This design was run with modified .lib files in place of the original ASAP7 PDK's. Gate delays, capacitances and power were changed (see the excerpt below), so these are not the results of the original ASAP7. The PDK's .lef, .gds and wire RC files are unchanged.

## src/rtl/htif_tohost_monitor.sv

```systemverilog
// HTIF tohost monitor: decodes exit and console-putchar writes, buffers console
// bytes in a FIFO drained over valid/ready, and acknowledges each byte via fromhost.
module htif_tohost_monitor #(
   parameter int XLEN       = 64,
   parameter int FIFO_DEPTH = 16,
   parameter int ACK_DELAY  = 1
) (
   input  logic            CLK,
   input  logic            RST,
   input  logic            tohost_we,
   input  logic [XLEN-1:0] tohost,
   output logic            fromhost_we,
   output logic [XLEN-1:0] fromhost,
   output logic            con_valid,
   output logic [7:0]      con_data,
   input  logic            con_ready,
   output logic            done,
   output logic            pass,
   output logic [XLEN-2:0] exit_code,
   output logic            err
);

   localparam int FW = (XLEN == 64) ? 8 : 4;
   localparam int PW = XLEN - 2 * FW;
   localparam int EW = XLEN - 1;
   localparam int AW = $clog2(FIFO_DEPTH);

   localparam logic [FW-1:0]   FIELD_ONE = FW'(1);
   localparam logic [XLEN-1:0] ACK_WORD  = {FIELD_ONE, FIELD_ONE, {PW{1'b0}}};
   localparam logic [AW:0]     PTR_ONE   = (AW + 1)'(1);

   typedef enum logic [1:0] {IDLE, PUSH, ACK, HALT} state_e;

   state_e          state_q;
   logic [7:0]      con_byte_q;
   logic [3:0]      cnt_q;
   logic            fromhost_we_q;
   logic [XLEN-1:0] fromhost_q;
   logic            done_q;
   logic            pass_q;
   logic [EW-1:0]   exit_code_q;
   logic            err_q;

   logic [7:0]      mem_q [FIFO_DEPTH];
   logic [AW:0]     wr_ptr_q, wr_ptr_d;
   logic [AW:0]     rd_ptr_q, rd_ptr_d;

   logic [FW-1:0]   dev;
   logic [FW-1:0]   cmd;
   logic [PW-1:0]   payload;
   logic [EW-1:0]   exit_val;
   logic            is_exit;
   logic            is_con;
   logic            empty;
   logic            full;
   logic            pop;
   logic            push;

   assign dev      = tohost[XLEN-1 -: FW];
   assign cmd      = tohost[XLEN-FW-1 -: FW];
   assign payload  = tohost[PW-1:0];
   assign exit_val = EW'(payload[PW-1:1]);
   assign is_exit  = (dev == '0) && (cmd == '0) && payload[0];
   assign is_con   = (dev == FIELD_ONE) && (cmd == FIELD_ONE);

   // Same low bits with differing MSBs means the writer is a full lap ahead.
   assign empty = (wr_ptr_q == rd_ptr_q);
   assign full  = (wr_ptr_q[AW] != rd_ptr_q[AW]) &&
                  (wr_ptr_q[AW-1:0] == rd_ptr_q[AW-1:0]);
   assign pop   = !empty && con_ready;
   assign push  = (state_q == PUSH) && (!full || pop);

   assign con_valid   = !empty;
   assign con_data    = empty ? 8'h00 : mem_q[rd_ptr_q[AW-1:0]];
   assign fromhost_we = fromhost_we_q;
   assign fromhost    = fromhost_q;
   assign done        = done_q;
   assign pass        = pass_q;
   assign exit_code   = exit_code_q;
   assign err         = err_q;

   // NOTE: every variable driven here gets a default first so no latch is inferred.
   always_comb begin
      wr_ptr_d = wr_ptr_q;
      rd_ptr_d = rd_ptr_q;
      if (push) wr_ptr_d = wr_ptr_q + PTR_ONE;
      if (pop)  rd_ptr_d = rd_ptr_q + PTR_ONE;
   end

   // NOTE: sequential state uses non-blocking assignments so all flops update together.
   always_ff @(posedge CLK) begin
      if (RST) begin
         wr_ptr_q <= '0;
         rd_ptr_q <= '0;
      end else begin
         wr_ptr_q <= wr_ptr_d;
         rd_ptr_q <= rd_ptr_d;
      end
   end

   // NOTE: storage is not reset; the reset pointers alone make its contents invisible.
   always_ff @(posedge CLK) begin
      if (push) mem_q[wr_ptr_q[AW-1:0]] <= con_byte_q;
   end

   always_ff @(posedge CLK) begin
      if (RST) begin
         state_q       <= IDLE;
         con_byte_q    <= '0;
         cnt_q         <= '0;
         fromhost_we_q <= 1'b0;
         fromhost_q    <= '0;
         done_q        <= 1'b0;
         pass_q        <= 1'b0;
         exit_code_q   <= '0;
         err_q         <= 1'b0;
      end else begin
         fromhost_we_q <= 1'b0;
         case (state_q)
            IDLE: begin
               if (tohost_we) begin
                  if (is_exit) begin
                     done_q      <= 1'b1;
                     pass_q      <= (exit_val == '0);
                     exit_code_q <= exit_val;
                     state_q     <= HALT;
                  end else if (is_con) begin
                     con_byte_q <= payload[7:0];
                     state_q    <= PUSH;
                  end else begin
                     err_q <= 1'b1;
                  end
               end
            end
            PUSH: begin
               if (tohost_we) err_q <= 1'b1;
               if (push) begin
                  cnt_q   <= 4'(ACK_DELAY);
                  state_q <= ACK;
               end
            end
            ACK: begin
               if (tohost_we) err_q <= 1'b1;
               cnt_q <= cnt_q - 4'd1;
               if (cnt_q == 4'd1) begin
                  fromhost_we_q <= 1'b1;
                  fromhost_q    <= ACK_WORD;
                  state_q       <= IDLE;
               end
            end
            HALT: begin
               state_q <= HALT;
            end
            default: state_q <= IDLE;
         endcase
      end
   end

endmodule

```

## config.mk

```make
export PLATFORM = asap7
export DESIGN_NAME = htif_tohost_monitor
export DESIGN_NICKNAME = d
export VERILOG_FILES = /design/src/rtl/htif_tohost_monitor.sv
export SDC_FILE = /design/constraint.sdc
export NUM_CORES = 1
export LEC_CHECK = 0
export BC_NLDM_LIB_FILES = /design/modified/asap7sc7p5t_AO_RVT_FF_nldm_211120.lib /design/modified/asap7sc7p5t_INVBUF_RVT_FF_nldm_220122.lib /design/modified/asap7sc7p5t_OA_RVT_FF_nldm_211120.lib /design/modified/asap7sc7p5t_SIMPLE_RVT_FF_nldm_211120.lib /design/modified/asap7sc7p5t_SEQ_RVT_FF_nldm_220123.lib
export BUFFER_PORTS_ARGS = -buffer_cell BUFx2_ASAP7_75t_R
export CAP_MARGIN = 20
export CORE_MARGIN = 0.75
export CORE_UTILIZATION = 45
export CORNER = BC
export CTS_CLUSTER_DIAMETER = 8
export CTS_CLUSTER_SIZE = 10
export DETAILED_ROUTE_END_ITERATION = 6
export PLACE_DENSITY = 0.68
export REMOVE_ABC_BUFFERS = 1
export SETUP_SLACK_MARGIN = 50.0
export SLEW_MARGIN = 20
export SYNTH_ARGS = -nofsm -noshare
export SYNTH_HDL_FRONTEND = slang
export SYNTH_SLANG_ARGS = --single-unit
export TNS_END_PERCENT = 5
```

## constraint.sdc

```tcl
# times in ps, capacitances in fF
create_clock -name CLK -period 180 [get_ports CLK]
set_input_delay 36 -clock CLK [delete_from_list [all_inputs] [get_ports CLK]]
set_output_delay 36 -clock CLK [all_outputs]
set_load 1 [all_outputs]
```

## asap7_excerpts/config.mk

```make
# From asap7/config.mk (excerpt)
# The design's config.mk overrides what is set with ?=.
export DONT_USE_CELLS          = *x1p*_ASAP7* *xp*_ASAP7*
export DONT_USE_CELLS          += SDF* ICG*
export IO_PLACER_H             ?= M4
export IO_PLACER_V             ?= M5
export PLACE_DENSITY ?= 0.60
export MIN_ROUTING_LAYER       ?= M2
export MIN_CLK_ROUTING_LAYER   ?= M4
export MAX_ROUTING_LAYER       ?= M7
```

## asap7_excerpts/tech.lef

```lef
# From asap7/lef/asap7_tech_1x_201209.lef (excerpt)
LAYER M1
  TYPE ROUTING ;
  DIRECTION VERTICAL ;
  PITCH 0.036 ;
  WIDTH 0.018 ;
END M1
LAYER M2
  TYPE ROUTING ;
  DIRECTION HORIZONTAL ;
  WIDTH 0.018 ;
  PITCH 0.045 0.036 ;
END M2
LAYER M3
  TYPE ROUTING ;
  DIRECTION VERTICAL ;
  PITCH 0.036 ;
  WIDTH 0.018 ;
END M3
LAYER M4
  TYPE ROUTING ;
  DIRECTION HORIZONTAL ;
  PITCH 0.048 ;
  WIDTH 0.024 ;
END M4
LAYER M5
  TYPE ROUTING ;
  DIRECTION VERTICAL ;
  PITCH 0.048 ;
  WIDTH 0.024 ;
END M5
LAYER M6
  TYPE ROUTING ;
  DIRECTION HORIZONTAL ;
  PITCH 0.064 ;
  WIDTH 0.032 ;
END M6
LAYER M7
  TYPE ROUTING ;
  DIRECTION VERTICAL ;
  PITCH 0.064 ;
  WIDTH 0.032 ;
  TYPE ROUTING ;
  DIRECTION VERTICAL ;
END M7
# From asap7/lef/asap7sc7p5t_28_R_1x_220121a.lef (excerpt)
SITE asap7sc7p5t
  CLASS CORE ;
  SIZE 0.054 BY 0.270 ;
END asap7sc7p5t
```

## asap7_excerpts/setRC.tcl

```tcl
# From asap7/setRC.tcl (excerpt)
# kohm/um and fF/um, for estimates until the routed wires are extracted.
set_layer_rc -layer M2 -resistance 4.62311E-02 -capacitance 1.84542E-01
set_layer_rc -layer M3 -resistance 3.63251E-02 -capacitance 1.53955E-01
set_layer_rc -layer M4 -resistance 2.03083E-02 -capacitance 1.89434E-01
set_layer_rc -layer M5 -resistance 1.93005E-02 -capacitance 1.71593E-01
set_layer_rc -layer M6 -resistance 1.18619E-02 -capacitance 1.76146E-01
set_layer_rc -layer M7 -resistance 1.25311E-02 -capacitance 1.47030E-01
set_wire_rc -signal -resistance 3.23151E-02 -capacitance 1.73323E-01
set_wire_rc -clock -resistance 5.13971E-02 -capacitance 1.44549E-01
```

## asap7_excerpts/modified/cells.lib

```liberty
/* modified .lib: these are not the original PDK's values */
/* An excerpt, not the whole library; the values are the modified ones that the flow read. It holds,
   for a selection of cell families, the type with the most instances after synthesis (run 1). Some
   cells of the worst setup path after layout (run 1) are included. Some of that path's arcs have
   their delay table, with only the index points near the path's slews and loads. Of an arc's
   conditions, only those that set its delay on the path are kept. The other tables are samples, cut
   to their first index points. All files have the units and conditions of the first. Everything
   else is left out. */
/* /design/modified/asap7sc7p5t_AO_RVT_FF_nldm_211120.lib (modified) */
library (asap7sc7p5t_AO_RVT_FF_nldm_211120) {
  delay_model : table_lookup;
  capacitive_load_unit (1,ff);
  leakage_power_unit : "1pW";
  time_unit : "1ps";
  voltage_unit : "1V";
  nom_voltage : 0.77;
  lu_table_template (delay_template_7x7_x1) {
    variable_1 : input_net_transition;
    variable_2 : total_output_net_capacitance;
  }
  power_lut_template (power_template_7x7_x1) {
    variable_1 : input_transition_time;
    variable_2 : total_output_net_capacitance;
  }
  cell (AOI21x1_ASAP7_75t_R) {
    area : 0.11664;
    leakage_power () {
      value : 44.4359;
    }
    pin (Y) {
      direction : output;
      function : "(!A1 * !B) + (!A2 * !B)";
      timing () {
        related_pin : "A1";
        timing_sense : negative_unate;
        timing_type : combinational;
        cell_rise (delay_template_7x7_x1) {
          index_1 ("5, 10, 20");
          index_2 ("0.36, 0.72");
          values ( \
            "3.58088, 4.20262", \
            "4.14501, 4.83619", \
            "4.91683, 5.71269" \
          );
        }
      }
      internal_power () {
        related_pin : "B";
        when : "(!A1 * !A2)";
        rise_power (power_template_7x7_x1) {
          index_1 ("5, 10");
          index_2 ("0.36, 0.72");
          values ( \
            "0.396256, 0.40209", \
            "0.389587, 0.392824" \
          );
        }
      }
    }
    pin (A1) {
      direction : input;
      capacitance : 0.967036;
      rise_capacitance : 0.954158;
      fall_capacitance : 0.967036;
    }
    pin (A2) {
      direction : input;
      capacitance : 0.850021;
      rise_capacitance : 0.849295;
      fall_capacitance : 0.850021;
    }
    pin (B) {
      direction : input;
      capacitance : 0.968464;
      rise_capacitance : 0.968464;
      fall_capacitance : 0.966521;
    }
  }
}
/* /design/modified/asap7sc7p5t_INVBUF_RVT_FF_nldm_220122.lib (modified) */
library (asap7sc7p5t_INVBUF_RVT_FF_nldm_211120) {
  lu_table_template (delay_template_7x7_x1) {
    variable_1 : input_net_transition;
    variable_2 : total_output_net_capacitance;
  }
  power_lut_template (power_template_7x7_x1) {
    variable_1 : input_transition_time;
    variable_2 : total_output_net_capacitance;
  }
  cell (BUFx2_ASAP7_75t_R) {
    area : 0.0729;
    leakage_power () {
      value : 39.1404;
    }
    pin (Y) {
      direction : output;
      function : "A";
      internal_power () {
        related_pin : "A";
        rise_power (power_template_7x7_x1) {
          index_1 ("5, 10");
          index_2 ("1.44, 2.88, 5.76");
          values ( \
            "0.234319, 0.245013, 0.256362", \
            "0.227306, 0.236617, 0.247421" \
          );
        }
      }
    }
    pin (A) {
      direction : input;
      capacitance : 0.496256;
      rise_capacitance : 0.496256;
      fall_capacitance : 0.495967;
    }
  }
  cell (BUFx3_ASAP7_75t_R) {
    area : 0.08748;
    pin (Y) {
      direction : output;
      function : "A";
      timing () {
        related_pin : "A";
        timing_sense : positive_unate;
        timing_type : combinational;
        cell_fall (delay_template_7x7_x1) {
          index_1 ("5, 10");
          index_2 ("1.44, 2.88");
          values ( \
            "9.37498, 10.615", \
            "10.6177, 11.8586" \
          );
        }
      }
    }
    pin (A) {
      direction : input;
      capacitance : 0.596421;
      rise_capacitance : 0.596295;
      fall_capacitance : 0.596421;
    }
  }
  cell (BUFx6f_ASAP7_75t_R) {
    area : 0.1458;
    pin (Y) {
      direction : output;
      function : "A";
      timing () {
        related_pin : "A";
        timing_sense : positive_unate;
        timing_type : combinational;
        cell_rise (delay_template_7x7_x1) {
          index_1 ("10, 20");
          index_2 ("11.52, 23.04");
          values ( \
            "13.3651, 17.5177", \
            "15.342, 19.5198" \
          );
        }
      }
    }
    pin (A) {
      direction : input;
      capacitance : 1.14652;
      rise_capacitance : 1.14652;
      fall_capacitance : 1.14347;
    }
  }
  cell (INVx1_ASAP7_75t_R) {
    area : 0.04374;
    leakage_power () {
      value : 15.0035;
    }
    pin (Y) {
      direction : output;
      function : "!A";
      timing () {
        related_pin : "A";
        timing_sense : negative_unate;
        timing_type : combinational;
        cell_rise (delay_template_7x7_x1) {
          index_1 ("5, 10");
          index_2 ("0.72, 1.44");
          values ( \
            "3.50068, 4.83177", \
            "4.49689, 5.96524" \
          );
        }
      }
    }
    pin (A) {
      direction : input;
      capacitance : 0.581159;
      rise_capacitance : 0.581126;
      fall_capacitance : 0.581159;
    }
  }
}
/* /design/modified/asap7sc7p5t_OA_RVT_FF_nldm_211120.lib (modified) */
library (asap7sc7p5t_OA_RVT_FF_nldm_211120) {
  lu_table_template (delay_template_7x7_x1) {
    variable_1 : input_net_transition;
    variable_2 : total_output_net_capacitance;
  }
  cell (OA211x2_ASAP7_75t_R) {
    area : 0.11664;
    leakage_power () {
      value : 79.1064;
    }
    pin (Y) {
      direction : output;
      function : "(A1 * B * C) + (A2 * B * C)";
    }
    pin (A1) {
      direction : input;
      capacitance : 0.411286;
      rise_capacitance : 0.407846;
      fall_capacitance : 0.411286;
    }
    pin (A2) {
      direction : input;
      capacitance : 0.433518;
      rise_capacitance : 0.433251;
      fall_capacitance : 0.433518;
    }
    pin (B) {
      direction : input;
      capacitance : 0.332133;
      rise_capacitance : 0.332133;
      fall_capacitance : 0.327021;
    }
    pin (C) {
      direction : input;
      capacitance : 0.339918;
      rise_capacitance : 0.339918;
      fall_capacitance : 0.333748;
    }
  }
  cell (OA21x2_ASAP7_75t_R) {
    area : 0.10206;
    pin (Y) {
      direction : output;
      function : "(A1 * B) + (A2 * B)";
      timing () {
        related_pin : "B";
        timing_sense : positive_unate;
        timing_type : combinational;
        when : "(A1 * A2)";
        cell_fall (delay_template_7x7_x1) {
          index_1 ("5, 10");
          index_2 ("1.44, 2.88, 5.76");
          values ( \
            "11.7196, 13.6785, 17.1086", \
            "13.2871, 15.2217, 18.6553" \
          );
        }
      }
    }
    pin (A1) {
      direction : input;
      capacitance : 0.469951;
      rise_capacitance : 0.463691;
      fall_capacitance : 0.469951;
    }
    pin (A2) {
      direction : input;
      capacitance : 0.492852;
      rise_capacitance : 0.492852;
      fall_capacitance : 0.4928;
    }
    pin (B) {
      direction : input;
      capacitance : 0.483604;
      rise_capacitance : 0.483604;
      fall_capacitance : 0.478232;
    }
  }
}
/* /design/modified/asap7sc7p5t_SIMPLE_RVT_FF_nldm_211120.lib (modified) */
library (asap7sc7p5t_SIMPLE_RVT_FF_nldm_250407) {
  lu_table_template (delay_template_7x7) {
    variable_1 : input_net_transition;
    variable_2 : total_output_net_capacitance;
  }
  cell (AND3x1_ASAP7_75t_R) {
    area : 0.08748;
    cell_leakage_power : 25.1481;
    leakage_power () {
      value : 25.1481;
    }
    pin (Y) {
      direction : output;
      function : "(A * B * C)";
      timing () {
        related_pin : "B";
        timing_sense : positive_unate;
        timing_type : combinational;
        cell_fall (delay_template_7x7) {
          index_1 ("5, 10");
          index_2 ("0.72, 1.44, 2.88");
          values ( \
            "9.65241, 11.3641, 14.4831", \
            "11.1203, 12.836, 15.9618" \
          );
        }
      }
    }
    pin (A) {
      direction : input;
      capacitance : 0.640256;
      rise_capacitance : 0.639374;
      fall_capacitance : 0.640256;
    }
    pin (B) {
      direction : input;
      capacitance : 0.600198;
      rise_capacitance : 0.600198;
      fall_capacitance : 0.58925;
    }
    pin (C) {
      direction : input;
      capacitance : 0.632509;
      rise_capacitance : 0.632509;
      fall_capacitance : 0.620808;
    }
  }
  cell (NAND2x1_ASAP7_75t_R) {
    area : 0.08748;
    cell_leakage_power : 34.3207;
    leakage_power () {
      value : 34.3207;
    }
    pin (Y) {
      direction : output;
      function : "(!A) + (!B)";
      timing () {
        related_pin : "B";
        timing_sense : negative_unate;
        timing_type : combinational;
        cell_fall (delay_template_7x7) {
          index_1 ("5, 10, 20");
          index_2 ("0.72, 1.44, 2.88");
          values ( \
            "3.20016, 4.16407, 6.02708", \
            "3.9152, 5.06952, 6.97183", \
            "4.74168, 6.27396, 8.70899" \
          );
        }
      }
    }
    pin (A) {
      direction : input;
      capacitance : 0.895553;
      rise_capacitance : 0.895553;
      fall_capacitance : 0.867607;
    }
    pin (B) {
      direction : input;
      capacitance : 0.896856;
      rise_capacitance : 0.89552;
      fall_capacitance : 0.896856;
    }
  }
  cell (NOR2x1_ASAP7_75t_R) {
    area : 0.08748;
    cell_leakage_power : 25.2301;
    leakage_power () {
      value : 25.2301;
    }
    pin (Y) {
      direction : output;
      function : "(!A * !B)";
      timing () {
        related_pin : "A";
        timing_sense : negative_unate;
        timing_type : combinational;
        cell_rise (delay_template_7x7) {
          index_1 ("5, 10, 20");
          index_2 ("0.72, 1.44, 2.88");
          values ( \
            "3.77544, 4.82658, 6.88248", \
            "4.45359, 5.53828, 7.60447", \
            "5.32726, 6.62052, 8.91638" \
          );
        }
      }
    }
    pin (A) {
      direction : input;
      capacitance : 1.23107;
      rise_capacitance : 1.18961;
      fall_capacitance : 1.23107;
    }
    pin (B) {
      direction : input;
      capacitance : 1.24773;
      rise_capacitance : 1.24773;
      fall_capacitance : 1.24552;
    }
  }
  cell (OR4x1_ASAP7_75t_R) {
    area : 0.10206;
    cell_leakage_power : 27.9989;
    leakage_power () {
      value : 27.9989;
    }
    pin (Y) {
      direction : output;
      function : "(A) + (B) + (C) + (D)";
      timing () {
        related_pin : "B";
        timing_sense : positive_unate;
        timing_type : combinational;
        cell_fall (delay_template_7x7) {
          index_1 ("5, 10");
          index_2 ("0.72, 1.44, 2.88, 5.76");
          values ( \
            "14.2425, 15.9724, 18.7934, 23.543", \
            "14.8115, 16.5368, 19.3574, 24.1094" \
          );
        }
      }
    }
    pin (A) {
      direction : input;
      capacitance : 0.735762;
      rise_capacitance : 0.735762;
      fall_capacitance : 0.734026;
    }
    pin (B) {
      direction : input;
      capacitance : 0.687282;
      rise_capacitance : 0.674401;
      fall_capacitance : 0.687282;
    }
    pin (C) {
      direction : input;
      capacitance : 0.685814;
      rise_capacitance : 0.671626;
      fall_capacitance : 0.685814;
    }
    pin (D) {
      direction : input;
      capacitance : 0.706096;
      rise_capacitance : 0.69067;
      fall_capacitance : 0.706096;
    }
  }
  cell (TIELOx1_ASAP7_75t_R) {
    area : 0.04374;
    cell_leakage_power : 0.712171;
    leakage_power () {
      value : 0.712171;
    }
    pin (L) {
      direction : output;
      function : "0";
    }
  }
  cell (XOR2x2_ASAP7_75t_R) {
    area : 0.16038;
    cell_leakage_power : 70.974;
    leakage_power () {
      value : 70.974;
    }
    pin (Y) {
      direction : output;
      function : "(A * !B) + (!A * B)";
      timing () {
        related_pin : "A";
        timing_sense : non_unate;
        timing_type : combinational;
        cell_rise (delay_template_7x7) {
          index_1 ("5, 10, 20");
          index_2 ("1.44, 2.88");
          values ( \
            "23.9403, 26.6197", \
            "25.461, 28.1447", \
            "28.1058, 30.7917" \
          );
        }
      }
    }
    pin (A) {
      direction : input;
      capacitance : 1.12528;
      rise_capacitance : 1.03815;
      fall_capacitance : 1.12528;
    }
    pin (B) {
      direction : input;
      capacitance : 1.22237;
      rise_capacitance : 1.22237;
      fall_capacitance : 1.21498;
    }
  }
}
/* /design/modified/asap7sc7p5t_SEQ_RVT_FF_nldm_220123.lib (modified) */
library (asap7sc7p5t_SEQ_RVT_FF_nldm_220123) {
  lu_table_template (delay_template_7x7) {
    variable_1 : input_net_transition;
    variable_2 : total_output_net_capacitance;
  }
  power_lut_template (passive_power_template_7x1) {
    variable_1 : input_transition_time;
  }
  cell (DFFHQNx1_ASAP7_75t_R) {
    area : 0.2916;
    leakage_power () {
      value : 64.8001;
    }
    pin (QN) {
      direction : output;
      function : "IQN";
      timing () {
        related_pin : "CLK";
        timing_sense : non_unate;
        timing_type : rising_edge;
        cell_rise (delay_template_7x7) {
          index_1 ("5, 10");
          index_2 ("1.44, 2.88");
          values ( \
            "26.7021, 30.6237", \
            "27.8059, 31.732" \
          );
        }
      }
    }
    pin (CLK) {
      direction : input;
      capacitance : 0.568991;
      rise_capacitance : 0.564019;
      fall_capacitance : 0.568991;
      internal_power () {
        when : "(!D * !QN)";
        fall_power (passive_power_template_7x1) {
          index_1 ("5, 10");
          values ( \
            "0.970818, 0.962981" \
          );
        }
      }
    }
    pin (D) {
      direction : input;
      capacitance : 0.677272;
      rise_capacitance : 0.677272;
      fall_capacitance : 0.674989;
    }
    ff (IQN,IQNN) {
      clocked_on : "CLK";
      next_state : "!D";
    }
  }
}
```

The following results are with the modified .lib, not the original.
== Yosys cells after proc, flatten, opt, wreduce, memory -nomap -nowiden ==
Memory sizes are Yosys's and may differ from the RTL's. A register that Yosys moved wholly into a read port is not among the register bits.
Index checks and enable logic that the tools add are counted.

* Bits in registers: 76
* Memories kept: 1
* Bits of input ports: 68
* RAM bits: 128
* Output and inout port bits: 140

{| class="wikitable"
|+ Memory list
! memory !! depth !! width !! read ports !! clocked after Yosys merged registers in !! wr ports !! RTL line !! RTL
|-
| mem_q || 16 || 8 || 1 || 1 || 1 || 44 || <nowiki>logic [7:0] mem_q [FIFO_DEPTH];</nowiki>
|}

* Eq/ne operators: 16
* Bitwise gates (word level): 2
* Reductions and logical operators: 23
* Mux-type cells: 19
* Add/subtract/negate cells: 3

{| class="wikitable"
|+ Operators by type and width
! kind !! number
|-
| zero test 63 bit || 1
|-
| equality test 8 x 1 -> 1 bit, second input constant || 2
|-
| zero test 8 bit || 2
|-
| two-way mux 4 bit || 3
|-
| adder 5 x 1 -> 5 bit, second input constant || 2
|-
| two-way mux 2 bit || 5
|-
| inequality test 2 bit, second input constant || 5
|-
| two-way mux 8 bit || 1
|-
| case mux 2 bit (4 select lines) || 1
|-
| case mux 4 bit (2 select lines) || 1
|-
| AND reduction 4 bit || 2
|-
| two-way mux 1 bit || 7
|-
| logical AND 1 bit || 6
|-
| equality test 5 bit || 1
|-
| AND reduction 5 bit || 1
|-
| equality test 2 bit, second input constant || 2
|-
| equality test 4 x 1 -> 1 bit, second input constant || 1
|-
| equality test 4 bit || 1
|-
| AND reduction 2 bit || 2
|-
| nonzero test 2 bit || 2
|-
| OR reduction 2 bit || 2
|-
| subtractor 4 x 1 -> 4 bit, second input constant || 1
|-
| inequality test 3 bit, second input constant || 1
|-
| AND reduction 3 bit || 1
|-
| 8 further kinds || 10
|}

== Longest topological paths before layout ==
Gate-level depths: netlist (run 1).

* Depth in word-level cells: 7
* Gate-level depth with buffers: 8
* Gate-level depth less buffers: 5

== Worst setup path before layout (run 1) ==
No wires, ideal clock.

* Kind: register to output
* From: reg (tool-made name)
* To: out con_data[0]
* Stages on the path, launching flop included: 8
* Path buffers: 2
* Required time: 144.0 ps
* Arrival time: 124.1 ps
* Setup slack: 19.9 ps
* Cells stage by stage: DFFHQNx1 BUFx2 BUFx2 NAND2x1 OA211x2 OR4x1 AND3x1 OA21x2

{| class="wikitable"
|+ RTL lines
! element !! RTL line !! RTL
|-
| to (decl) || 15 || <nowiki>output logic [7:0] con_data,</nowiki>
|}

== Cells and area after synthesis (run 1), for the excerpt's cell types ==
{| class="wikitable"
|+ Cells by type
! cell type !! number !! area of all instances (µm²)
|-
| BUFx2 || 217 || 15.819
|-
| DFFHQNx1 || 208 || 60.653
|-
| AOI21x1 || 133 || 15.513
|-
| INVx1 || 131 || 5.730
|-
| NAND2x1 || 129 || 11.285
|-
| OA211x2 || 120 || 13.997
|-
| OA21x2 || 51 || 5.205
|-
| AND3x1 || 50 || 4.374
|-
| OR4x1 || 32 || 3.266
|-
| NOR2x1 || 11 || 0.962
|-
| XOR2x2 || 6 || 0.962
|-
| BUFx6f || 4 || 0.583
|-
| BUFx3 || 4 || 0.350
|-
| TIELOx1 || 1 || 0.044
|-
| other types (16) || 149 || 15.892
|-
| total || 1246 || 154.635
|}

== Worst setup path after layout (run 1), arc by arc ==
With extracted wires. A load is pins plus wire; the timer also models wire resistance, so a delay can differ from the table's value at that load.

* Kind: register to output
* Launch clock arrival: 53.6 ps

{| class="wikitable"
|+ Arc by arc
! cell type !! arc !! edge in and out !! input wire delay (ps) !! input transition (ps) !! load capacitance (fF) !! arc delay (ps)
|-
| DFFHQNx1 || CLK->QN || rise->rise || 0.0 || 9.2 || 2.57 || 30.6
|-
| BUFx6f || A->Y || rise->rise || 0.2 || 17.6 || 15.69 || 15.2
|-
| BUFx12f || A->Y || rise->rise || 2.9 || 18.2 || 5.72 || 11.6
|-
| NAND2x1 || B->Y || rise->fall || 0.7 || 6.1 || 0.48 || 3.0
|-
| OA211x2 || B->Y || fall->fall || 0.0 || 3.9 || 0.75 || 22.4
|-
| OR4x1 || B->Y || fall->fall || 0.0 || 8.8 || 1.71 || 16.8
|-
| AND3x1 || B->Y || fall->fall || 0.3 || 9.4 || 0.57 || 10.6
|-
| OA21x2 || B->Y || fall->fall || 0.0 || 5.0 || 1.12 || 11.3
|-
| BUFx3 || A->Y || fall->fall || 0.1 || 7.0 || 1.27 || 9.7
|}

* Arrival time: 189.2 ps
* Required time: 144.0 ps
* Setup slack: -45.2 ps

The following results are with the modified .lib, not the original.
==> run_results.csv, run 1 <==
group,metric,value,unit
run_status,status,"complete, but fails checks",
run_status,failed_checks,"setup timing",
timing,relSlewSlack,70.1,%
worst_hold_path,hold_path.class,"in -> reg",
final_layout,num_antenna_cells,0,
critical_path,cp-end-kind,"output pin",
place,place_ws,9.92,ps
routing,firstDrtPassIters,4,
routing,routed_via_density,7.32,
synthesis,synth_seq_cells,208,
synthesis,synth.top_cell.area_share,39.2,%
routing,drc,0,
floorplan,die_height,20.0,um
synthesis,synth_largest_area_cell,"DFFHQNx1",
final_layout,nNetsFinal,1424,
timing,max_freq,4440,MHz
grt,grt_max_degree,40,
critical_path,critPathMaxFanout,8,
grt,grt_overflow,0,
grt,track_usage,9.96,%
final_layout,instances_no_fill,1493,
power_and_ir_drop,leakage,64.1,nW
power_and_ir_drop,power.total,0.00376,W
clock_network,insertion_delay,54,ps
synthesis,synth_adder_area_share,0,%
routing,wl_per_cell,2.34,um
synthesis,synth-simple-area-share,20.8,%
critical_path,required,144,ps
critical_path,reg2reg_depth,9,
critical_path,regToRegStartpoint,"wr_ptr_q[3]",
synthesis,yosys_warnings,1,
floorplan,die_w,20.0,um
place,postPlaceCellArea,159,sq um
floorplan,std_cell_rows,68,
clock_network,clock_sink_count,208,
place,place.gp.congestion,0.576,
synthesis,synth.avg_cell_area,0.124,sq um
synthesis,synth-async-reset-ratio,0,%
timing,rsz0062_at_grt,"yes",
worst_hold_path,min_from,"tohost[1]",
grt,grt_pass1_vias,9899,
clock_network,htree_num_levels,1,
timing,drv_slew,0,
power_and_ir_drop,max-vdd-ir-drop,8.87,mV
synthesis,syn_inst,1246,
timing,post-route-min-period,225,ps
routing,wirelength,3.49,mm
floorplan,initial_utilization,45.5,%
clock_network,root_buffer,"BUFx4",
clock_network,cts_buffers,25,
critical_path,arrival,189,ps
synthesis,syn_area,155,sq um
timing,hold_violations,0,
synthesis,synth_compound_area_share,23.8,%
grt,grt_pass1_wl,5.19,mm
timing,tightest_slew,95.6,ps
critical_path,start_kind,"register",
clock_network,cts_tree,"done",
routing,num_vias,10900,
clock_network,clock_path_buffers,3,
place,io_buffers,129,
worst_hold_path,whs_path_depth,2,
critical_path,critPathKind,"reg -> out",
place,placed_cells,1406,
clock_network,cts.clk_slew.worst_paths,10,ps
synthesis,synth_comb_area_leader,"compound AO/OA/AOI/OAI gates",
run,cap_violations,0,
synthesis,ys_types,30,
timing,timing.final.ws_setup,-45.2,ps
synthesis,synth.top_cells.by_area,"DFFHQNx1 39%, BUFx2 10%, AOI21x1 10%, OA211x2 9.1%, NAND2x1 7.3%",
critical_path,r2r-end,"wr_ptr_q[4]",
timing,fin_crit_sh,125,%
floorplan,pin_count,208,
synthesis,synth-xor-area-share,1.28,%
synthesis,synthMostInstantiatedCell,"BUFx2",
timing,fin_skew,3.87,ps
final_layout,fin_area,176,sq um
final_layout,drive_gt1_share,40.5,%
routing,drt_iter0_markers,268,
synthesis,ys_top_cells_by_count,"217 x BUFx2, 208 x DFFHQNx1, 133 x AOI21x1, 131 x INVx1, 129 x NAND2x1",
floorplan,core-area,340,sq um
synthesis,synth_flop_cell,"DFFHQNx1",
synthesis,synth_seq_area_share,39.2,%
place,hpwl,2.35,mm
floorplan,die_area,401,sq um
final_layout,area_growth_syn_to_layout,13.7,%
critical_path,r2r_slack,13,ps
routing,drtAntennaViolNets,0,
power_and_ir_drop,p_per_area,21400,nW/um^2
worst_hold_path,min_to,"exit_code[0]",
timing,setup_viol,9,
[per-layer routing]
| layer | track usage (%) | up-vias | part of all wire (%) | routed length (um) |
|---|---|---|---|---|
| M4 | 3.80 | 172 | 11 | 391 |
| M3 | 19.2 | 734 | 47 | 1640 |
| M5 | 2.50 | 0 | 4.1 | 143 |
| M2 | 23.1 | 5815 | 38 | 1320 |
| M1 | - | 4204 | - | - |
| M6 | 0 | 0 | 0 | 0 |
| M7 | 0 | - | 0 | 0 |
[cell type report]
type                            count  area, sq um
Timing Repair Buffer              234         22.1
Tap cell                          136         3.97
Fill cell                        1649          164
Sequential cell                   208         60.7
Multi-Input combinational cell    678         75.3
Inverter                          131         5.76
Clock inverter                      3        0.525
Tie cell                           78         3.41
Clock buffer                       25         4.16
[sequential cells by signal, indices dropped and copies added (netlist names), named ones only]
register and count:
fromhost_we 1, fromhost 1, mem_q 128, exit_code 47, rd_ptr_q 5, cnt_q 4
state_q 2, pass 1, err 1, wr_ptr_q 5, done 1, con_byte_q 8
[timing repair]
| action | 4_1_cts | 5_1_grt |
|---|---|---|
| endpoints found under the hold margin | 7 | 39 |
| pin swaps | 152 | 178 |
| setup buffers | 3 | 6 |
| hold buffers | 5 | 38 |
| setup endpoints to repair | 255 | 254 |
| gates resized for setup | 153 | 30 |
| cloned | 4 | 3 |
[stage by stage]
| stage | utilization (%) | setup TNS (ps) | hold WS [ps] |
|---|---|---|---|
| global route | 51.7 | -417 | -0.00635 |
| CTS | 50.2 | -365 | 0.144 |
| detailed placement | 46.7 | 0 | 23.3 |
| floorplan | - | -5456 | 22.6 |
| finish | 51.7 | -366 | 3.48 |
| global placement | 46.7 | 0 | 23.3 |
[worst max-delay path by stage]
stage / slack, ps / start / cells past startpoint / to
2_1_floorplan: -155 / register / 4 / con_data[2]
3_3_place_gp: 10 / register / 8 / con_data[7]
3_5_place_dp: 10 / register / 8 / con_data[7]
4_1_cts: -44 / register / 8 / con_data[0]
5_1_grt: -50 / register / 8 / con_data[1]
6_report: -45 / register / 8 / con_data[6]
[placed cells by master, fill, tap and decap left out, types with 32 or more instances in the layout]
master,Yosys,routed
TIELOx1,1,78
AOI21x1,133,133
OA21x2,51,51
DFFHQNx1,208,207
AND3x1,50,44
OA211x2,120,120
BUFx3,4,93
AND2x2,42,39
NAND2x1,129,93
BUFx2,217,110
AND4x1,36,36
OR4x1,32,32
NAND2x2,4,40
INVx1,131,130
[cell families (layout without fill, tap and decap cells)]
family,count (synthesis),count (layout)
other cells,1,78
compound gates,323,323
flops,208,208
buf+inv,360,393
xor+xnor,12,12
simple gates,342,343
[critical path, cell delays in order, from the launching register on]
cell and delay (ps):
DFFHQNx1 31, BUFx6f 15, BUFx12f 12, NAND2x1 3, OA211x2 22, OR4x1 17, AND3x1 11, OA21x2 11
BUFx3 10
[power breakdown]
group | total (W) | switching (W) | leakage, nW | internal [W]
Sequential | 0.00236 | 0.00000756 | 12.5 | 0.00235
Combinational | 0.000132 | 0.0000600 | 49.9 | 0.0000721
Clock | 0.00127 | 0.000633 | 1.72 | 0.000635
Total | 0.00376 | 0.000701 | 64.1 | 0.00306
No activity file was read; power rests on OpenSTA's default activity.
==> inputs of run 2 (changes only) <==
GPL_TIMING_DRIVEN = 0   (was unset)
The following results are with the modified .lib, not the original.
==> run 2 against run 1 <==
The run still ends with setup timing unresolved. Sequential power about the same. First-iteration DRC count down 4.9%. Total power about the same. Clock-buffer cell count up 2. Sequential cell count unchanged. Register-to-register slack worse by 17 ps. Clock skew up 0.15 ps. Cell area down 3.6%. Critical path type unchanged. Critical endpoint is now con_data[2]. Largest cell class unchanged. Largest power group unchanged.
==> run_results.csv, run 2 (synthesis results as in run 1) <==
group,metric,value,unit
final_layout,fillers,1745,
timing,setup_viol,29,
power_and_ir_drop,power_frac_seq,62.7,%
final_layout,nNetsFinal,1372,
timing,rsz0062_at_grt,"yes",
clock_network,htree_num_levels,1,
routing,wl_m4,413,um
critical_path,slowest_delay,36,ps
floorplan,die_w,20.0,um
critical_path,required,144,ps
power_and_ir_drop,p_sw_share,18.4,%
clock_network,clock_sink_count,208,
clock_network,cts_buffers,25,
routing,drt_iter0_markers,255,
floorplan,initial_utilization,45.5,%
final_layout,final_cell_mix,"195 x DFFHQNx1, 133 x AOI21x1, 127 x INVx1",
routing,drtAntennaViolNets,0,
floorplan,core-area,340,sq um
clock_network,root_buffer,"BUFx4",
routing,drc,0,
timing,drv_slew,0,
critical_path,slowest_stage,"DFFHQNx3",
power_and_ir_drop,max-vdd-ir-drop,6.49,mV
power_and_ir_drop,comb_power_share,3.1,%
timing,max_freq,4310,MHz
final_layout,area_growth_syn_to_layout,9.65,%
critical_path,start_kind,"register",
critical_path,cp-end-kind,"output pin",
grt,grt_overflow,0,
run_status,status,"complete, but fails checks",
clock_network,cts_tree,"done",
critical_path,arrival,196,ps
power_and_ir_drop,p_switching,0.000690,W
final_layout,drive_gt1_share,37.9,%
critical_path,crit_family,"buffers and inverters",
routing,firstDrtPassIters,4,
routing,m2_length,1.33,mm
worst_hold_path,hold_path.class,"in -> reg",
final_layout,final_util,49.9,%
timing,fin_crit_sh,129,%
timing,post-route-min-period,232,ps
power_and_ir_drop,p_per_area,22200,nW/um^2
timing,relSlewSlack,66.3,%
clock_network,clock_path_buffers,3,
place,place_ws,-74.0,ps
clock_network,insertion_delay,52,ps
grt,track_usage,9.56,%
place,io_buffers,129,
critical_path,critPathBufInv,3,
clock_network,cts.clk_slew.worst_paths,10,ps
floorplan,die_area,401,sq um
routing,wl_per_cell,2.37,um
floorplan,pin_count,208,
run,cap_violations,0,
routing,wirelength,3.42,mm
final_layout,num_antenna_cells,0,
timing,fin_skew,4.02,ps
timing,hold_violations,0,
routing,wl_m3,1.56,mm
critical_path,critPathMaxFanout,7,
grt,grt_pass1_vias,9646,
routing,num_vias,10800,
final_layout,final_common_cell,"DFFHQNx1",
power_and_ir_drop,leakage,61.2,nW
routing,routed_via_density,7.47,
critical_path,cp_cell_sequence,"BUFx12f > BUFx10 > NAND2x1 > OA211x2 > OR4x1 > AND3x1 > OA21x2 > BUFx2",
timing,tightest_slew,108,ps
timing,timing.final.ws_setup,-52.2,ps
power_and_ir_drop,p_int,0.00307,W
place,hpwl,2.11,mm
place,place.gp.congestion,0.552,
power_and_ir_drop,power_frac_clock,34.2,%
grt,grt_max_degree,53,
critical_path,critPathKind,"reg -> out",
grt,grt_pass1_wl,5.02,mm
run_status,failed_checks,"setup timing",
floorplan,std_cell_rows,68,
final_layout,largest_register_ffs,128,
floorplan,die_height,20.0,um
[run 2: cell types whose count changed in the layout (fill, tap and decap cells not counted), moves of 6 or more]
cell      previous run  this run
DFFHQNx1           207       195
BUFx2              110        79
BUFx12f             10         4
NAND2x1             93       106
NAND2x2             40        29
DFFHQNx2             1        12
BUFx3               93        78
[run 2: power by group through the flow]
stage / combinational (W) / clock [W] / sequential [W]
floorplan: 0.0000565 / 0 / 0.00242
global placement: 0.000107 / 0 / 0.00242
detailed placement: 0.000112 / 0 / 0.00242
CTS: 0.000114 / 0.00129 / 0.00236
global route: 0.000122 / 0.00135 / 0.00235
finish: 0.000117 / 0.00129 / 0.00236
[run 2: through the flow]
step | TNS [ps] | hold slack, ps | cell area, sq um | std cells | total power [W]
final | -472 | 3.04 | 170 | 1443 | 0.00376
after global routing | -585 | 0.00369 | 170 | 1443 | 0.00382
after CTS | -420 | 0.689 | 166 | 1417 | 0.00376
after detailed placement | -6732 | 23.4 | 155 | 1363 | 0.00253
after global placement | -11966 | 23.1 | 154 | 1359 | 0.00253
after floorplan | -5456 | 22.6 | 141 | 1094 | 0.00248
[run 2: worst reg2reg max path: cells and delay by family, from the launching register on]
| family | cells | stage delay (ps) |
|---|---|---|
| xor+xnor | 1 | 15 |
| simple gates | 2 | 58 |
| compound gates | 2 | 54 |
| buf+inv | 1 | 12 |
| flops | 1 | 37 |
[run 2: worst paths after layout]
path	startpoint	to	slack [ps]	cells after the start
min reg2reg	mem_q[13][5]	mem_q[13][5]	23	1
max reg2reg	wr_ptr_q[1]	mem_q[13][7]	-4	6
max	register	con_data[2]	-52	8
min	tohost[12]	pass	3	4
[run 2: layer usage]
layer	global-route usage [%]	share of wire (%)
M6	0	0
M4	3.36	12
M7	0	0
M2	22.9	39
M3	18.3	46
M5	2.04	3.4
[run 2: final cells by class]
class	count	area, sq um	area share (%)
Clock buffer	27	4.37	2.58
Timing Repair inverter	1	0.0875	0.0516
Multi-Input combinational cell	681	74.0	43.6
Timing Repair Buffer	178	16.7	9.86
Clock inverter	3	0.277	0.163
Inverter	131	5.89	3.47
Sequential cell	208	60.9	35.9
Tap cell	136	3.97	2.34
Tie cell	78	3.41	2.01
[run 2: what timing repair did]
| action | CTS | global route |
|---|---|---|
| hold endpoints to repair | 5 | 2 |
| gates resized for setup | 122 | 23 |
| endpoints found under the setup margin | 258 | 257 |
| cloned | 3 | 7 |
| setup buffers | 19 | 17 |
| hold buffers | 2 | 2 |
| pin swaps | 142 | 91 |
==> inputs of run 3 (changes only) <==
PLACE_DENSITY = 0.77   (was 0.68)
clock period = 191 ps   (was 180 ps; I/O delays follow)
The following results are with the modified .lib, not the original.
==> run 3 against run 2 <==
Clock skew increased by 0.11 ps. Register-to-register slack improved by 8 ps. Cell area about the same. Clock power decreased by 9%. Non-clock buffer count decreased by 1. Sequential share of layout area about the same. Routed wire length decreased by 1.8%. The flow still finishes with violations (setup timing). Setup slack improved by 8.5 ps.
==> run_results.csv, run 3 (synthesis results as in run 1) <==
group,metric,value,unit
place,io_buffers,129,
final_layout,largest_register_ffs,128,
clock_network,insertion_delay,52,ps
timing,drv_slew,0,
critical_path,crit_top_cell,"BUFx12f",
floorplan,die_w,20.0,um
timing,timing.setup.tns,-340,ps
final_layout,nNetsFinal,1370,
clock_network,clock_sink_count,208,
final_layout,num_antenna_cells,0,
power_and_ir_drop,p_int,0.00287,W
final_layout,area_growth_syn_to_layout,9.65,%
power_and_ir_drop,power_frac_seq,63.5,%
floorplan,die_area,401,sq um
routing,wl_m4,486,um
grt,grt_overflow,0,
clock_network,root_buffer,"BUFx4",
floorplan,pin_count,208,
routing,routed_via_density,7.60,
power_and_ir_drop,leakage,61.1,nW
final_layout,final_cell_mix,"195 x DFFHQNx1, 133 x AOI21x1, 128 x INVx1",
timing,post-route-min-period,235,ps
critical_path,cp-end-kind,"output pin",
routing,wirelength,3.36,mm
power_and_ir_drop,comb_power_share,3.0,%
place,hpwl,2.09,mm
final_layout,instances_no_fill,1439,
routing,drtAntennaViolNets,0,
clock_network,clock_path_buffers,3,
worst_hold_path,hold_path.class,"in -> reg",
power_and_ir_drop,p_per_area,20600,nW/um^2
routing,drt_iter0_markers,276,
final_layout,drive_gt1_share,38.0,%
clock_network,cts_buffers,24,
timing,setup_viol,9,
timing,fin_skew,4.12,ps
floorplan,std_cell_rows,68,
run_status,failed_checks,"setup timing",
clock_network,htree_num_levels,1,
final_layout,final_common_cell,"DFFHQNx1",
critical_path,required,153,ps
timing,timing.final.ws_setup,-43.7,ps
routing,firstDrtPassIters,4,
critical_path,critPathKind,"reg -> out",
power_and_ir_drop,power_frac_clock,33.5,%
power_and_ir_drop,max-vdd-ir-drop,6.05,mV
routing,wl_m3,1.56,mm
timing,hold_violations,0,
grt,track_usage,9.50,%
power_and_ir_drop,p_switching,0.000626,W
timing,max_freq,4260,MHz
critical_path,start_kind,"register",
grt,grt_pass1_vias,9974,
power_and_ir_drop,power.total,0.00350,W
floorplan,initial_utilization,45.5,%
timing,tightest_slew,107,ps
floorplan,core-area,340,sq um
critical_path,slowest_stage,"DFFHQNx3",
critical_path,arrival,196,ps
run_status,status,"complete, but fails checks",
place,place.gp.congestion,0.564,
grt,grt_max_degree,50,
routing,drc,0,
timing,rsz0062_at_grt,"yes",
routing,m2_length,1.21,mm
critical_path,cp_cell_sequence,"BUFx12f > BUFx12f > NAND2x1 > OA211x2 > OR4x1 > AND3x1 > OA21x2 > BUFx3",
floorplan,die_height,20.0,um
grt,grt_pass1_wl,5.05,mm
power_and_ir_drop,p_sw_share,17.9,%
run,cap_violations,0,
clock_network,cts_tree,"done",
timing,fin_crit_sh,123,%
routing,wl_per_cell,2.33,um
routing,num_vias,10900,
critical_path,critPathMaxFanout,7,
clock_network,cts.clk_slew.worst_paths,10,ps
place,placed_cells,1362,
timing,relSlewSlack,66.7,%
critical_path,slowest_delay,40,ps
[run 3: final cells by class]
class | instances | area, sq um
Timing Repair Buffer | 177 | 16.3
Tie cell | 78 | 3.41
Clock buffer | 27 | 4.37
Multi-Input combinational cell | 681 | 74.6
Fill cell | 1627 | 170
Timing Repair inverter | 1 | 0.0875
Tap cell | 136 | 3.97
Sequential cell | 208 | 60.9
Inverter | 131 | 5.90
[run 3: power by group through the flow]
stage / Sequential [W] / Combinational, W / Clock (W)
after global placement: 0.00228 / 0.0000996 / 0
final: 0.00222 / 0.000106 / 0.00117
after detailed placement: 0.00228 / 0.000103 / 0
after CTS: 0.00222 / 0.000104 / 0.00117
after global routing: 0.00222 / 0.000112 / 0.00122
after floorplan: 0.00228 / 0.0000533 / 0
[run 3: worst paths after layout]
kind / slack (ps) / cells after the start / start / end
max: -44 / 8 / register / con_data[7]
min: 3 / 3 / con_ready / register
max reg2reg: 5 / 6 / wr_ptr_q[0] / mem_q[5][4]
min reg2reg: 23 / 1 / mem_q[5][4] / mem_q[5][4]
[run 3: critical path, delay by kind of cell (launching register included)]
family                 cells  cell delay [ps]
AO/OA/AOI/OAI              2               35
AND/OR/NAND/NOR            3               33
flip-flops                 1               40
buffers and inverters      3               33
[run 3: timing repair]
item | 4_1_cts | 5_1_grt
hold buffers | 1 | 0
endpoints found under the setup margin | 204 | 200
pin swaps | 189 | 157
cloned | 8 | 3
setup buffers | 16 | 22
endpoints found under the hold margin | 2 | 0
resized for setup | 96 | 13
[run 3: layer usage]
layer	global-route usage (%)	share of wire (%)	vias to the layer above
M1	-	-	4102
M2	21.9	36	5829
M3	18.8	46	846
M4	3.90	14	153
M5	1.54	3.1	0
M6	0	0	0
M7	0	0	-
[run 3: per-stage QoR]
stage | cell area (sq um) | setup slack (ps) | utilization [%] | hold slack, ps
after floorplan | 141 | -147 | - | 22.6
after global placement | 154 | -222 | 45.3 | 23.1
after detailed placement | 155 | -75.3 | 45.6 | 23.3
after CTS | 167 | -41.9 | 49.0 | 2.63
after global routing | 170 | -48.4 | 49.9 | 0.950
final | 170 | -43.7 | 49.9 | 2.99
